===== config.mk =====
export PLATFORM = ihp-sg13g2
export DESIGN_NAME = ddr_read_prefetch_flat
export DESIGN_NICKNAME = d
export VERILOG_FILES = /design/src/rtl/ddr_read_prefetch_if.sv /design/src/rtl/ddr_read_prefetch.sv /design/src/flat_wrapper.sv
export SDC_FILE = /design/constraint.sdc
export NUM_CORES = 1
export LEC_CHECK = 0
export BUFFER_PORTS_ARGS = -buffer_cell sg13g2_buf_2
export CAP_MARGIN = 20
export CORE_MARGIN = 17
export CORE_UTILIZATION = 56
export CTS_BUF_LIST = sg13g2_buf_2 sg13g2_buf_4 sg13g2_buf_8
export CTS_CLUSTER_DIAMETER = 100
export CTS_CLUSTER_SIZE = 5
export DETAILED_ROUTE_END_ITERATION = 6
export GPL_TIMING_DRIVEN = 0
export PLACE_DENSITY = 0.77
export SKIP_LAST_GASP = 1
export SYNTH_ARGS = -nofsm -noshare
export SYNTH_HDL_FRONTEND = slang
export SYNTH_SLANG_ARGS = --single-unit
export TNS_END_PERCENT = 5

===== constraint.sdc =====
create_clock -name clk133_p -period 1.2 [get_ports clk133_p]
set_input_delay 0 -clock clk133_p [delete_from_list [all_inputs] [get_ports clk133_p]]
set_output_delay 0 -clock clk133_p [all_outputs]
set_load 0.05 [all_outputs]

===== src/rtl/ddr_read_prefetch_if.sv =====
// Single-word read handshake between the framebuffer prefetcher and the Ddr controller.
interface ddr_read_prefetch_if;
    logic        read;
    logic [23:0] readAddress;
    logic        readAcknowledge;
    logic [15:0] readData;

    modport master (
        output read,
        output readAddress,
        input  readAcknowledge,
        input  readData
    );

    modport slave (
        input  read,
        input  readAddress,
        output readAcknowledge,
        output readData
    );
endinterface


===== src/rtl/ddr_read_prefetch.sv =====
// Framebuffer read prefetcher: walks FRAME_WORDS words from BASE_ADDR into a small FIFO for the pixel path.
// Optional build macro PREFETCH_WATERMARK_EN adds full/half-full hysteresis to group reads into bursts.
module ddr_read_prefetch #(
    parameter int unsigned FIFO_DEPTH  = 16,
    parameter int unsigned LEVEL_W     = 5,
    parameter logic [23:0] BASE_ADDR   = 24'h000000,
    parameter int unsigned FRAME_WORDS = 307200
) (
    input  logic               clk133_p,
    input  logic               rst,
    input  logic               frameStart,
    input  logic               pixelRequest,
    output logic [15:0]        pixelData,
    output logic               pixelValid,
    output logic               underflow,
    output logic [LEVEL_W-1:0] fifoLevel,
    ddr_read_prefetch_if.master ddr
);

    localparam int PTR_W = $clog2(FIFO_DEPTH);
    localparam int CNT_W = $clog2(FRAME_WORDS + 1);
    localparam logic [LEVEL_W-1:0] FULL_LVL  = LEVEL_W'(FIFO_DEPTH);
    localparam logic [CNT_W-1:0]   LAST_WORD = CNT_W'(FRAME_WORDS - 1);
    localparam logic [CNT_W-1:0]   FRAME_CNT = CNT_W'(FRAME_WORDS);

    typedef enum logic [1:0] {IDLE, FETCH, DONE} state_t;

    state_t             state_q, state_d;
    logic               read_q, read_d;
    logic [23:0]        addr_q, addr_d;
    logic [CNT_W-1:0]   cnt_q, cnt_d;
    logic [PTR_W-1:0]   wptr_q, wptr_d;
    logic [PTR_W-1:0]   rptr_q, rptr_d;
    logic [LEVEL_W-1:0] level_q, level_d;
    logic [15:0]        pix_data_q, pix_data_d;
    logic               pix_vld_q, pix_vld_d;
    logic               uflow_q, uflow_d;
    logic               pend_q, pend_d;
    logic               hold_d;
    logic [15:0]        mem_q [FIFO_DEPTH];

    logic outstanding, ack, restart, pix_flush, push, pop;

`ifdef PREFETCH_WATERMARK_EN
    localparam logic [LEVEL_W-1:0] HALF_LVL = LEVEL_W'(FIFO_DEPTH / 2);
    logic hold_q;
`endif

    // A restart never cancels an in-flight read; it waits for that ack and drops its data.
    assign outstanding = read_q && !ddr.readAcknowledge;
    assign ack         = read_q && ddr.readAcknowledge;
    assign restart     = (frameStart || pend_q) && !outstanding;
    assign pix_flush   = frameStart || restart;
    assign pop         = pixelRequest && !pix_flush && (level_q != '0);
    assign push        = ack && !restart;

    always_comb begin
        state_d    = state_q;
        addr_d     = addr_q;
        cnt_d      = cnt_q;
        wptr_d     = wptr_q;
        rptr_d     = rptr_q;
        level_d    = level_q + LEVEL_W'(push) - LEVEL_W'(pop);
        pix_data_d = pix_data_q;
        pix_vld_d  = pixelRequest;
        uflow_d    = uflow_q;
        pend_d     = pend_q;
        read_d     = 1'b0;

        if (frameStart && outstanding)
            pend_d = 1'b1;

        if (pixelRequest) begin
            pix_data_d = pop ? mem_q[rptr_q] : '0;
            if (!pix_flush && level_q == '0)
                uflow_d = 1'b1;
        end
        if (pop)
            rptr_d = rptr_q + PTR_W'(1);

        if (push) begin
            wptr_d = wptr_q + PTR_W'(1);
            addr_d = addr_q + 24'd1;
            cnt_d  = cnt_q + CNT_W'(1);
            if (cnt_q == LAST_WORD)
                state_d = DONE;
        end

        if (restart) begin
            state_d = FETCH;
            addr_d  = BASE_ADDR;
            cnt_d   = '0;
            wptr_d  = '0;
            rptr_d  = '0;
            level_d = '0;
            uflow_d = 1'b0;
            pend_d  = 1'b0;
        end

`ifdef PREFETCH_WATERMARK_EN
        hold_d = hold_q;
        if (level_d == FULL_LVL)
            hold_d = 1'b1;
        else if (level_d <= HALF_LVL)
            hold_d = 1'b0;
`else
        hold_d = 1'b0;
`endif

        // Request decision uses next-cycle level so read never runs ahead of free space.
        if (outstanding)
            read_d = 1'b1;
        else
            read_d = (state_d == FETCH) && (level_d < FULL_LVL) &&
                     (cnt_d < FRAME_CNT) && !hold_d;
    end

    always_ff @(posedge clk133_p) begin
        if (rst) begin
            state_q    <= IDLE;
            read_q     <= 1'b0;
            addr_q     <= BASE_ADDR;
            cnt_q      <= '0;
            wptr_q     <= '0;
            rptr_q     <= '0;
            level_q    <= '0;
            pix_data_q <= '0;
            pix_vld_q  <= 1'b0;
            uflow_q    <= 1'b0;
            pend_q     <= 1'b0;
        end else begin
            state_q    <= state_d;
            read_q     <= read_d;
            addr_q     <= addr_d;
            cnt_q      <= cnt_d;
            wptr_q     <= wptr_d;
            rptr_q     <= rptr_d;
            level_q    <= level_d;
            pix_data_q <= pix_data_d;
            pix_vld_q  <= pix_vld_d;
            uflow_q    <= uflow_d;
            pend_q     <= pend_d;
        end
    end

`ifdef PREFETCH_WATERMARK_EN
    always_ff @(posedge clk133_p) begin
        if (rst)
            hold_q <= 1'b0;
        else
            hold_q <= hold_d;
    end
`endif

    always_ff @(posedge clk133_p) begin
        if (push)
            mem_q[wptr_q] <= ddr.readData;
    end

    assign ddr.read        = read_q;
    assign ddr.readAddress = addr_q;
    assign pixelData       = pix_data_q;
    assign pixelValid      = pix_vld_q;
    assign underflow       = uflow_q;
    assign fifoLevel       = level_q;

    a_read_stable: assert property (@(posedge clk133_p) disable iff (rst)
        outstanding |=> read_q && $stable(addr_q));
    a_level_bound: assert property (@(posedge clk133_p) disable iff (rst)
        level_q <= FULL_LVL);
    a_no_overfill: assert property (@(posedge clk133_p) disable iff (rst)
        read_q |-> level_q < FULL_LVL);

endmodule


===== src/flat_wrapper.sv =====
// flat-port wrapper written by rule: the top's interface ports become plain ports
module ddr_read_prefetch_flat 
#(
    parameter int unsigned FIFO_DEPTH  = 16,
    parameter int unsigned LEVEL_W     = 5,
    parameter logic [23:0] BASE_ADDR   = 24'h000000,
    parameter int unsigned FRAME_WORDS = 307200
)
  (clk133_p, rst, frameStart, pixelRequest, pixelData, pixelValid, underflow, fifoLevel, ddr_read, ddr_readAddress, ddr_readAcknowledge, ddr_readData);
  ddr_read_prefetch_if ddr_i ();
  input  logic clk133_p;
  input  logic rst;
  input  logic frameStart;
  input  logic pixelRequest;
  output logic [15:0] pixelData;
  output logic pixelValid;
  output logic underflow;
  output logic [LEVEL_W-1:0] fifoLevel;
  output wire logic [$bits(ddr_i.read)-1:0] ddr_read;
  output wire logic [$bits(ddr_i.readAddress)-1:0] ddr_readAddress;
  input wire logic [$bits(ddr_i.readAcknowledge)-1:0] ddr_readAcknowledge;
  input wire logic [$bits(ddr_i.readData)-1:0] ddr_readData;
  assign ddr_read = ddr_i.read;
  assign ddr_readAddress = ddr_i.readAddress;
  assign ddr_i.readAcknowledge = ddr_readAcknowledge;
  assign ddr_i.readData = ddr_readData;
  ddr_read_prefetch #(.FIFO_DEPTH(FIFO_DEPTH), .LEVEL_W(LEVEL_W), .BASE_ADDR(BASE_ADDR), .FRAME_WORDS(FRAME_WORDS)) u_core (.clk133_p(clk133_p), .rst(rst), .frameStart(frameStart), .pixelRequest(pixelRequest), .pixelData(pixelData), .pixelValid(pixelValid), .underflow(underflow), .fifoLevel(fifoLevel), .ddr(ddr_i));
endmodule

# After elaboration in Yosys (flattened, before gate mapping)
# Memories as Yosys holds them, arrays and structs flattened. A register that Yosys moved wholly into a read port is not among the register bits.
# Index checks and enable logic that the tools add are counted.
# word_totals
input_bits	21
elab_cells	54
n_memories	1
ramBits	256
regBits	78
# memory_table
name	words	word_bits	rd	rd_ports_with_merged_regs	wr	line_no	text
u_core.mem_q	16	16	1	1	1	ddr_read_prefetch.sv:40	logic [15:0] mem_q [FIFO_DEPTH];
# classes
add_sub_neg	6
n_eq_ne	2
n_mux	12
reduce_logical	20
magnitude_cmp	2
# ops
cell	count
$mux W19	2
$add A24 B1 Y24 const B	1
$add A19 B1 Y19 const B	1
$eq A19 B19 Y1 const B	1
$lt A19 B19 Y1 const B	1
$mux W16	1
$logic_and A1 B1 Y1	10
$add A4 B1 Y4 const B	2
$mux W4	2
$mux W2	3
$add A5 B1 Y5	1
$logic_not A5 Y1	1
$lt A5 B5 Y1 const B	1
$mux W5	1
$reduce_bool A5 Y1	1
$sub A5 B1 Y5	1
$logic_not A1 Y1	4
$mux W1	3
$eq A2 B1 Y1 const B	1
$logic_or A1 B1 Y1	2
$reduce_and A2 Y1	1
$reduce_or A2 Y1	1

# Longest topological paths before layout
# Gate-level depths: netlist of the first run.
# depth
depth_word	14
depth_mapped	10
mapped_depth_nobuf	6

# Worst setup path before layout of the first run
# No wires, ideal clock.
# synth_timing
path_kind	register to register
start	register u_core.read_q (netlist: u_core.ddr.read)
end	register u_core.addr_q[20] (netlist: u_core.ddr.readAddress[20])
setup_slack_ns	-0.361
arrival_time_ns	1.440
path_stages_with_launch	10
setup_ns	0.121
path_buffers	3
cell_sequence	dfrbpq_1 and2_1 buf_4 nand4_1 buf_4 nor4_2 buf_8 nand4_1 xor2_1 nor2_2
# synth_via
elab_chain_cells	5
# synth_rtl
element	line_no	text
start: declaration	ddr_read_prefetch.sv:29	logic read_q, read_d;
start signal: assignment	ddr_read_prefetch.sv:133	read_q <= read_d;
$logic_and A1 B1 Y1	ddr_read_prefetch.sv:50	assign outstanding = read_q && !ddr.readAcknowledge;
$logic_not A1 Y1	ddr_read_prefetch.sv:52	assign restart = (frameStart || pend_q) && !outstanding;
$logic_and A1 B1 Y1	ddr_read_prefetch.sv:52	
$logic_not A1 Y1	ddr_read_prefetch.sv:55	assign push = ack && !restart;
$logic_and A1 B1 Y1	ddr_read_prefetch.sv:55	
end signal: assignment	ddr_read_prefetch.sv:134	addr_q <= addr_d;
end: declaration	ddr_read_prefetch.sv:30	logic [23:0] addr_q, addr_d;
# Parallel ways exist; a longest one is shown, timed or not.
# A chain may end at the register's enable or synchronous reset.

# Final worst setup path of the first run
# layout_timing
start	register u_core.pend_q
end	memory u_core.mem_q[12][11]
# layout_via
elab_chain_cells	6
# layout_rtl
element	line_no	text
start: declaration	ddr_read_prefetch.sv:38	logic pend_q, pend_d;
start signal: assignment	ddr_read_prefetch.sv:142	pend_q <= pend_d;
$logic_or A1 B1 Y1	ddr_read_prefetch.sv:52	
$logic_and A1 B1 Y1	ddr_read_prefetch.sv:52	
$logic_not A1 Y1	ddr_read_prefetch.sv:55	
$logic_and A1 B1 Y1	ddr_read_prefetch.sv:55	
$mux W1	ddr_read_prefetch.sv:156	if (push)
$mux W1 (implied by the code)	ddr_read_prefetch.sv:157	mem_q[wptr_q] <= ddr.readData;
end: declaration	ddr_read_prefetch.sv:40	
# No other way between the ends.

==> reports/results.ini, run 1 <==
[timing]
skew_ns=0.007400
period_share_pct=121.3
rsz0062_at_grt=yes
drv_fanout=1
worst_slack_ns=-0.2558
setup_violations=280
max_freq_ghz=0.6869
holdWs_ns=0.002471
max_slew.worst_pin.slew_ns=0.4566
min_period_ns=1.456
slew_headroom_pct=81.79
hold_viol=0
slew_viol_final=0

[clocking]
clk_pin_slew_ns=0.03
ctsHtreeMaxLevel=4
root_buffer=buf_8
cts_inserted_buffers=85
clk_latency_ns=0.33
cts-hold-fix-buffers=21
cts_tree=built
cts.path.max_buffers=3
clock_sinks=338

[place]
place.gp.congestion=0.4511
portBuffers=51
dp_hpwl_mm=39.68
place_ws_ns=-0.9269
placed_area_um2=31760

[synth]
syn-cell-area_um2=28380
synth_seq_cells=338
syn_area_per_cell_um2=26.06
ys_warn_count=1
synthCells=1089
yosysSeqAreaShare_pct=58.35
synth.distinct_cells=35

[setup_path]
slowest_delay_ns=0.19
crit_start=u_core.pend_q
path_delay_family=buffers and inverters
end_kind=register
arrival_ns=1.66
timing.critical_path.buf_inv=6
worstSetupPathType=register to register
cp_max_fo=8
worst_path_max_delay_cell=dfrbpq_2
crit_top_cell=buf_16
critPathLaunchType=register
r2r-start=u_core.pend_q
cp.required_ns=1.41
critical_path.cell_chain=or2_1 -> nor2_2 -> buf_8 -> buf_16 -> nand3_1 -> buf_2 -> nor3_2 -> buf_8 -> buf_16 -> buf_16 -> mux2_1

[flow_run]
drv_cap=0

[min_path]
hp-start=ddr_readAcknowledge
min_path_type=primary input to register

[global_route]
grt_util_all_layers_pct=10.86
grt_pass1_wl_mm=81.88
grt_overflow=0
antenna_found_initial=0
grt_max_degree=17
first_global_vias=10751

[status]
violations=fanout limit, setup timing
outcome=finished with violations

[final_layout]
syn2layout_area_growth_pct=27.15
fillCellCount=1968
final_cell_mix=tiehi, dfrbpq_1, mux2_1
multi_input_area_um2=10590
finalInstanceArea_um2=36080
drive_above_1_share_pct=18.37
regArea_um2=16570
diodes=0
final_common_cell=tiehi
fin_nets=1719

[power]
p_per_area_nw_per_um2=723.8
power_uw=26120
p_leak_uw=1.168
peakVddDrop_uv=10590

[detailed_routing]
vias_per_cell=5.847
drt_wl_total_mm=55.47
wire_per_inst_um=32.34
drt_iter0_drc=512
dr.pass1.iters=5
drc=0
ant_nets=0
dr_total_vias=10028

[floorplanning]
dieArea_um2=67140
coreArea_um2=50100
rows=59
io_pins=69
initial_core_util_pct=56.64
die_w_um=259.1
nWellTaps=0
die_y_um=259.1

[worst register-to-register path, stage delays in order, from the launching register on]
cell	delay [ns]
dfrbpq_2	0.19
or2_1	0.13
nor2_2	0.07
buf_8	0.09
buf_16	0.07
nand3_1	0.08
buf_2	0.14
nor3_2	0.15
buf_8	0.12
buf_16	0.07
buf_16	0.08
mux2_1	0.17
[cell type report]
cell class	count	share of cell area (%)
flip-flops and latches	338	45.94
clock buffers	103	6.492
plain buffers	106	4.013
multi-input cells	609	29.35
tie cells	338	6.799
inverters	30	0.4526
clock inverters	1	0.02011
repair buffers	190	6.940
[registers in the layout, indices dropped and copies added (netlist names), named ones only]
signal / cells
u_core.pixelData: 16
u_core.rptr_q: 4
u_core.pixelValid: 1
u_core.underflow: 1
u_core.mem_q: 256
u_core.ddr.read: 1
u_core.fifoLevel: 5
u_core.pend_q: 1
u_core.state_q: 2
u_core.wptr_q: 4
u_core.ddr.readAddress: 24
u_core.cnt_q: 19
[report_power, final]
part	internal, uW	total, uW	switching (uW)
logic	540	1060	519
registers	15600	15700	93.4
clock network	6000	9360	3350
total	22200	26100	3960
[Yosys cell counts]
master	instances	area [um^2]
a21oi_1	7	63.50
inv_1	30	163.3
nand2_1	28	203.2
nor4_1	4	43.55
nand2_2	1	10.89
or3_1	1	12.70
buf_4	25	362.9
nor2_2	3	32.66
and2_1	8	72.58
mux2_1	257	4663
buf_2	16	145.2
xnor2_1	24	348.4
or2_1	8	72.58
nor4_2	3	65.32
nand3_1	17	154.2
a221oi_1	2	29.03
a21o_1	2	25.40
buf_1	60	435.5
nand4_1	15	163.3
nor2_1	71	515.3
nor3_2	2	32.66
and4_1	3	43.55
nand3b_1	1	12.70
o21ai_1	10	90.72
or4_1	2	29.03
a22oi_1	17	184.4
buf_8	10	235.9
nor2b_1	3	27.22
nor3_1	7	63.50
xor2_1	29	420.9
mux4_1	80	3048
dfrbpq_1	338	16560
and3_1	1	12.70
nand2b_1	3	27.22
tiehi	1	7.258
[stage by stage]
step	std cells	TNS [ns]	util, %
global placement	1477	-67.55	62.55
detailed placement	1536	-152.27	63.40
finish	1715	-40.25	72.02
floorplan	1426	-18.46	-
global route	1715	-64.95	72.02
CTS	1695	-43.66	70.86
[metal layers]
metal	vias to the layer above	GRT usage [%]	routed length (um)
Metal1	5160	-	-
Metal2	4642	26.37	29200
Metal3	220	17.55	24620
Metal4	6	0.3940	1619
Metal5	-	0	28
[kinds of logic after synthesis]
family	count (synthesis)	share of synthesized area, %
AOI/OAI and AO/OA	38	1.385
xor gates and xnor gates	53	2.711
buffers and inverters	141	4.732
DFF	338	58.35
muxes	337	27.17
other	1	0.02558
and+or+nand+nor	181	5.620
[final timing paths]
check                          to  slack [ns]  cells after the start
max reg2reg  u_core.mem_q[12][11]       -0.26                     11
min reg2reg      u_core.underflow        0.29                      2
max          u_core.mem_q[12][11]       -0.26                     11
min               u_core.cnt_q[3]       0.002                      5
[what timing repair did]
action / 4_1_cts / 5_1_grt
endpoints found under the hold margin: 101 / 1
setup endpoints to repair: 328 / 331
pin swaps: 16 / 14
setup buffers: 35 / 24
gates resized for setup: 130 / 49
cloned: 0 / 0
No activity file was read; power rests on OpenSTA's default activity.
==> run 2, diff against run 1 <==
--- a/config.mk
+++ b/config.mk
@@ -5,7 +5,7 @@
 export SDC_FILE = /design/constraint.sdc
 export NUM_CORES = 1
 export LEC_CHECK = 0
-export BUFFER_PORTS_ARGS = -buffer_cell sg13g2_buf_2
+export BUFFER_PORTS_ARGS = -buffer_cell sg13g2_buf_4
 export CAP_MARGIN = 20
 export CORE_MARGIN = 17
 export CORE_UTILIZATION = 56
==> reports/results.ini, run 2 (synthesized netlist as in run 1, its figures left out) <==
[status]
outcome=finished with violations  ; unchanged
violations=fanout limit, setup timing  ; unchanged

[final_layout]
largest_register_ffs=256  ; unchanged
final_common_cell=tiehi  ; unchanged
regMostFlops=u_core.mem_q  ; unchanged
finalNonFillerCells=1705  ; was 1,715
finalInstanceArea_um2=36330  ; was 36,080 um^2
drive_above_1_share_pct=18.06  ; was 18.37%
diodes=0  ; unchanged
final_cell_mix=tiehi, dfrbpq_1, mux2_1  ; unchanged
syn2layout_area_growth_pct=28.03  ; was 27.15%
fin_nets=1709  ; was 1,719

[floorplanning]
dieArea_um2=67140  ; unchanged
coreArea_um2=50100  ; unchanged
die_w_um=259.1  ; unchanged
nWellTaps=0  ; unchanged
die_y_um=259.1  ; unchanged
io_pins=69  ; unchanged
rows=59  ; unchanged
initial_core_util_pct=56.64  ; unchanged

[global_route]
antenna_found_initial=0  ; unchanged
grt_pass1_wl_mm=80.52  ; was 81.88 mm
grt_overflow=0  ; unchanged
first_global_vias=10556  ; was 10,751
grt_util_all_layers_pct=10.67  ; was 10.86%
grt_max_degree=17  ; unchanged

[setup_path]
worst_path_max_delay_cell=dfrbpq_2  ; unchanged
r2r_end=u_core.mem_q[13][2]  ; was u_core.mem_q[12][11]
critical_path.cell_chain=or2_1 -> nor2_2 -> buf_16 -> nand3_1 -> buf_4 -> nor3_2 -> buf_8 -> buf_2 -> mux2_1  ; was or2_1 -> nor2_2 -> buf_8 -> buf_16 -> nand3_1 -> buf_2 -> nor3_2 -> buf_8 -> buf_16 -> buf_16 -> mux2_1
r2r-start=u_core.pend_q  ; unchanged
r2r_slack_ns=-0.26  ; about the same
slowest_delay_ns=0.19  ; about the same
timing.critical_path.buf_inv=4  ; was 6
end_kind=register  ; unchanged
cp.required_ns=1.41  ; about the same
cp_max_fo=7  ; was 8
critPathLaunchType=register  ; unchanged
path_delay_family=buffers and inverters  ; unchanged
arrival_ns=1.67  ; was 1.66 ns
worstSetupPathType=register to register  ; unchanged
reg2reg_depth=9  ; was 11

[place]
placed_area_um2=32040  ; was 31,760 um^2
portBuffers=51  ; unchanged
dp_hpwl_mm=38.94  ; was 39.68 mm
place_inst=1536  ; unchanged
place.gp.congestion=0.4529  ; was 0.4511

[clocking]
clk_pin_slew_ns=0.03  ; about the same
cts_inserted_buffers=85  ; unchanged
clock_sinks=338  ; unchanged
clk_latency_ns=0.33  ; about the same
cts.path.max_buffers=3  ; unchanged
cts_tree=built  ; unchanged
root_buffer=buf_8  ; unchanged
cts-hold-fix-buffers=22  ; was 21
ctsHtreeMaxLevel=4  ; unchanged

[timing]
period_share_pct=121.5  ; was 121.3%
max_slew.worst_pin.slew_ns=0.4765  ; was 0.4566 ns
holdWs_ns=0.01478  ; was 0.002471 ns
setup_violations=299  ; was 280
skew_ns=0.007244  ; was 0.007400 ns
max_freq_ghz=0.6861  ; was 0.6869 GHz
slew_headroom_pct=81.00  ; was 81.79%
rsz0062_at_grt=yes  ; unchanged
min_period_ns=1.458  ; was 1.456 ns
worst_slack_ns=-0.2576  ; was -0.2558 ns
tns_ns=-48.57  ; was -40.25 ns
slew_viol_final=0  ; unchanged
drv_fanout=1  ; unchanged
hold_viol=0  ; unchanged

[min_path]
holdPathEnd=u_core.cnt_q[3]  ; unchanged
hp-start=ddr_readAcknowledge  ; unchanged
min_path_type=primary input to register  ; unchanged
min_delay_path_depth=5  ; unchanged

[detailed_routing]
dr.pass1.iters=5  ; unchanged
dr_total_vias=9937  ; was 10,028
drt_wl_total_mm=54.64  ; was 55.47 mm
drc=0  ; unchanged
vias_per_cell=5.828  ; was 5.847
wire_per_inst_um=32.04  ; was 32.34 um
ant_nets=0  ; unchanged
drt_iter0_drc=575  ; was 512

[power]
peakVddDrop_uv=9077  ; was 10,590 uV
power_uw=26060  ; was 26,120 uW
p_per_area_nw_per_um2=717.4  ; was 723.8 nW/um^2
p_leak_uw=1.165  ; was 1.168 uW

[flow_run]
drv_cap=0  ; unchanged

==> run 2: worst min-delay path: stages <==
cell	delay [ns]
buf_4	0.07
nand2_2	0.05
nor4_2	0.06
xnor2_1	0.09
nor2_1	0.04
==> run 2: final cells by class <==
class,count,area [um^2]
inverters,30,163.3
multi-input cells,609,10570
tie cells,338,2453
clock inverters,1,7.258
flip-flops and latches,338,16570
clock buffers,103,2342
fillers,1928,13770
plain buffers,107,1435
repair buffers,179,2783
==> run 2: stage by stage <==
stage	worst slack [ns]	util [%]
5_1_grt	-0.3394	72.52
3_3_place_gp	-0.3729	63.10
4_1_cts	-0.2308	71.36
6_report	-0.2576	72.52
2_1_floorplan	-0.2049	-
3_5_place_dp	-0.9657	63.96
==> run 2: what timing repair did <==
item | CTS | global route
gates resized for setup | 137 | 41
endpoints found under the hold margin | 100 | 1
setup endpoints to repair | 328 | 325
pin swaps | 10 | 14
cloned | 0 | 0
setup buffers | 27 | 20
==> run 2: report_power, final <==
part / internal, uW / switching [uW] / total, uW
Sequential: 15600 / 87.3 / 15700
Clock: 6000 / 3350 / 9350
Combinational: 516 / 503 / 1020
Total: 22100 / 3940 / 26100
==> run 2: worst max path at each step <==
stage | startpoint | to | slack, ns | cells past startpoint
finish | u_core.pend_q | u_core.mem_q[13][2] | -0.26 | 9
floorplan | u_core.ddr.read | u_core.ddr.readAddress[20] | -0.20 | 9
global placement | u_core.pend_q | u_core.mem_q[7][13] | -0.37 | 9
global route | u_core.pend_q | register | -0.34 | 10
CTS | u_core.ddr.read | u_core.mem_q[13][12] | -0.23 | 11
detailed placement | u_core.pend_q | u_core.mem_q[7][13] | -0.97 | 11
==> run 2: layer usage <==
layer	share of wire (%)	GRT usage (%)	vias up	wire [um]
Metal2	52	25.81	4579	28590
Metal1	-	-	5143	-
Metal5	0.36	0.09879	-	197
Metal3	45	17.37	206	24460
Metal4	2.5	0.2454	9	1389
==> run 3, diff against run 2 <==
--- a/config.mk
+++ b/config.mk
@@ -5,6 +5,7 @@
 export SDC_FILE = /design/constraint.sdc
 export NUM_CORES = 1
 export LEC_CHECK = 0
+export ABC_AREA = 1
 export BUFFER_PORTS_ARGS = -buffer_cell sg13g2_buf_4
 export CAP_MARGIN = 20
 export CORE_MARGIN = 17
==> reports/results.ini, run 3 <==
[status]
outcome=finished with violations  ; unchanged
violations=fanout limit, setup timing  ; unchanged

[final_layout]
regArea_um2=16570  ; about the same
diodes=0  ; unchanged
multi_input_area_um2=10160  ; was 10,570 um^2
regMostFlops=u_core.mem_q  ; unchanged
largest_register_ffs=256  ; unchanged
fillCellCount=2107  ; was 1,928
drive_above_1_share_pct=12.14  ; was 18.06%
fin_nets=2610  ; was 1,709
final_common_cell=o21ai_1  ; was tiehi
final_cell_mix=o21ai_1, tiehi, dfrbpq_1  ; was tiehi, dfrbpq_1, mux2_1
syn2layout_area_growth_pct=30.26  ; was 28.03%
post-route-util_pct=74.13  ; was 72.52%

[timing]
hold_viol=0  ; unchanged
period_share_pct=153.2  ; was 121.5%
rsz0062_at_grt=yes  ; unchanged
drv_fanout=1  ; unchanged
tns_ns=-147.17  ; was -48.57 ns
setup_violations=332  ; was 299
max_freq_ghz=0.5440  ; was 0.6861 GHz
skew_ns=0.01621  ; was 0.007244 ns
min_period_ns=1.838  ; was 1.458 ns
worst_slack_ns=-0.6382  ; was -0.2576 ns
slew_viol_final=0  ; unchanged
slew_headroom_pct=84.56  ; was 81.00%
max_slew.worst_pin.slew_ns=0.3872  ; was 0.4765 ns

[setup_path]
worstSetupPathType=register to register  ; unchanged
critPathLaunchType=register  ; unchanged
arrival_ns=2.05  ; was 1.67 ns
cp_max_fo=5  ; was 7
end_kind=register  ; unchanged
cp.required_ns=1.42  ; was 1.41 ns

[power]
p_sw_share_pct=16.37  ; was 15.11%
switchingPower_uw=4262  ; was 3938 uW
comb_power_share_pct=4.0  ; was 3.9%
p_int_uw=21780  ; was 22,130 uW
pwr-share-clk_pct=36.1  ; was 35.9%
p_leak_uw=1.078  ; was 1.165 uW
power_uw=26040  ; was 26,060 uW
seq_power_share_pct=59.9  ; was 60.2%
p_per_area_nw_per_um2=696.7  ; was 717.4 nW/um^2
peakVddDrop_uv=13830  ; was 9077 uV

[floorplanning]
rows=59  ; unchanged
die_y_um=260.4  ; was 259.1 um
nWellTaps=0  ; unchanged
die_w_um=260.4  ; was 259.1 um
coreArea_um2=50420  ; was 50,100 um^2
dieArea_um2=67790  ; was 67,140 um^2
io_pins=69  ; unchanged
initial_core_util_pct=56.91  ; was 56.64%

[synth]
synthMuxAreaShare_pct=0  ; was 27.17%
synth-simple-area-share_pct=17.27  ; was 5.620%
synth_comb_area_leader=compound AO/OA/AOI/OAI gates  ; was multiplexers
ys_warn_count=1  ; unchanged
synth-compound-area-share_pct=17.48  ; was 1.385%
synthCells=1852  ; was 1,089
synth_xor_area_share_pct=0.1012  ; was 2.711%
syn-cell-area_um2=28690  ; was 28,380 um^2
synth.distinct_cells=22  ; was 35
syn_area_per_cell_um2=15.49  ; was 26.06 um^2
synth_seq_cells=338  ; unchanged
ys.flop_type=dfrbpq_1  ; unchanged
synth_common_cells=o21ai_1, dfrbpq_1, nand2_1  ; was dfrbpq_1, mux2_1, mux4_1
yosysMostFrequentCell=o21ai_1  ; was dfrbpq_1
yosysSeqAreaShare_pct=57.70  ; was 58.35%
synth_area_leaders=dfrbpq_1, o21ai_1, nand2_1, a21oi_1, nand3_1  ; was dfrbpq_1, mux2_1, mux4_1, nor2_1, buf_1
yosys.area.top_type_share_pct=57.70  ; was 58.35%
synth_top_area_cell=dfrbpq_1  ; unchanged

[global_route]
grt_pass1_wl_mm=113.6  ; was 80.52 mm
grt_max_degree=17  ; unchanged
grt_util_all_layers_pct=14.60  ; was 10.67%
grt_overflow=0  ; unchanged
first_global_vias=15492  ; was 10,556
antenna_found_initial=0  ; unchanged

[detailed_routing]
drc=0  ; unchanged
dr.pass1.iters=5  ; unchanged
ant_nets=0  ; unchanged
vias_per_cell=6.062  ; was 5.828
wire_per_inst_um=29.47  ; was 32.04 um
drt_wl_total_mm=76.72  ; was 54.64 mm
dr_total_vias=15779  ; was 9,937
drt_iter0_drc=1234  ; was 575

[clocking]
clk_pin_slew_ns=0.03  ; about the same
ctsHtreeMaxLevel=4  ; unchanged
root_buffer=buf_8  ; unchanged
clock_sinks=338  ; unchanged
cts.path.max_buffers=3  ; unchanged
clk_latency_ns=0.35  ; was 0.33 ns
cts_inserted_buffers=85  ; unchanged
cts_tree=built  ; unchanged

[place]
dp_hpwl_mm=55.48  ; was 38.94 mm
portBuffers=67  ; was 51
place.gp.congestion=0.5084  ; was 0.4529

[min_path]
min_path_type=primary input to register  ; unchanged

[flow_run]
drv_cap=0  ; unchanged

[run 3: cell types whose count changed after synthesis, moves of 41 or more]
cell,delta
a21oi_1,+155
buf_1,+82
inv_1,+170
mux2_1,-257
mux4_1,-80
nand2_1,+285
nand3_1,+123
nor3_1,+41
o21ai_1,+381
[run 3: path summary, 6_finish.rpt]
kind	start	end	slack, ns	depth (start not counted)
max	u_core.pend_q	u_core.ddr.readAddress[23]	-0.64	17
min	rst	u_core.fifoLevel[2]	0.02	5
max reg2reg	u_core.pend_q	u_core.ddr.readAddress[23]	-0.64	17
min reg2reg	u_core.mem_q[8][2]	u_core.mem_q[8][2]	0.29	2
[run 3: logic make-up after synthesis]
family                    count (synthesis)
AOI/OAI and AO/OA                       553
DFF                                     338
and+or+nand+nor                         615
other                                     1
buffers and inverters                   343
xor gates and xnor gates                  2
[run 3: timing repair]
action                     4_1_cts  5_1_grt
setup buffers                  114       25
setup endpoints to repair      334      335
resized for setup              148       42
gates cloned                     0        0
hold buffers                     5        1
pin swaps                       57       16
hold endpoints to repair        14        2
[run 3: per-layer routing]
metal,wire [um],share of wire [%],GRT usage (%),up-vias
Metal1,-,-,-,7541
Metal2,35400,46,34.90,7285
Metal5,861,1.1,0.4080,-
Metal3,32840,43,22.70,912
Metal4,7625,9.9,1.827,41
[run 3: final cells by class]
type | count | share of cell area [%]
sequential | 338 | 44.33
multi-input combinational | 1170 | 27.18
timing repair buffer | 316 | 9.267
tie | 338 | 6.563
clock buffer | 100 | 6.194
buffer | 139 | 3.451
inverter | 201 | 2.995
clock inverter | 1 | 0.01942
[run 3: through the flow]
| step | worst slack, ns | hold WS, ns | area [um^2] | instances |
|---|---|---|---|---|
| final | -0.6382 | 0.01638 | 37380 | 2603 |
| after global routing | -0.7981 | 0.0006926 | 37380 | 2603 |
| after CTS | -0.6476 | -0.01332 | 37170 | 2602 |
| after detailed placement | -0.8740 | 0.2269 | 33100 | 2385 |
| after global placement | -0.8015 | 0.2238 | 32160 | 2256 |
| after floorplan | -0.5840 | 0.1328 | 31190 | 2189 |
[run 3: power by group through the flow]
stage	logic [uW]	clock network (uW)	registers, uW
finish	1040	9400	15600
global route	1120	9820	15600
CTS	932	9330	15600
detailed placement	875	0	15700
global placement	827	0	15700
floorplan	477	0	15700
[run 3: critical path, stage by stage (launching register included)]
cell and delay (ns):
dfrbpq_2 0.18, nor2_2 0.05, buf_1 0.09, nand2_2 0.06, nor2_2 0.07, nand2_2 0.07, nor2b_2 0.07, nand2_2 0.07
nor3_2 0.14, nand4_1 0.12, buf_2 0.12, nor3_2 0.08, nand4_1 0.11, buf_4 0.12, nor3_2 0.17, nand3_1 0.11
nand2_1 0.05, nor2_1 0.03
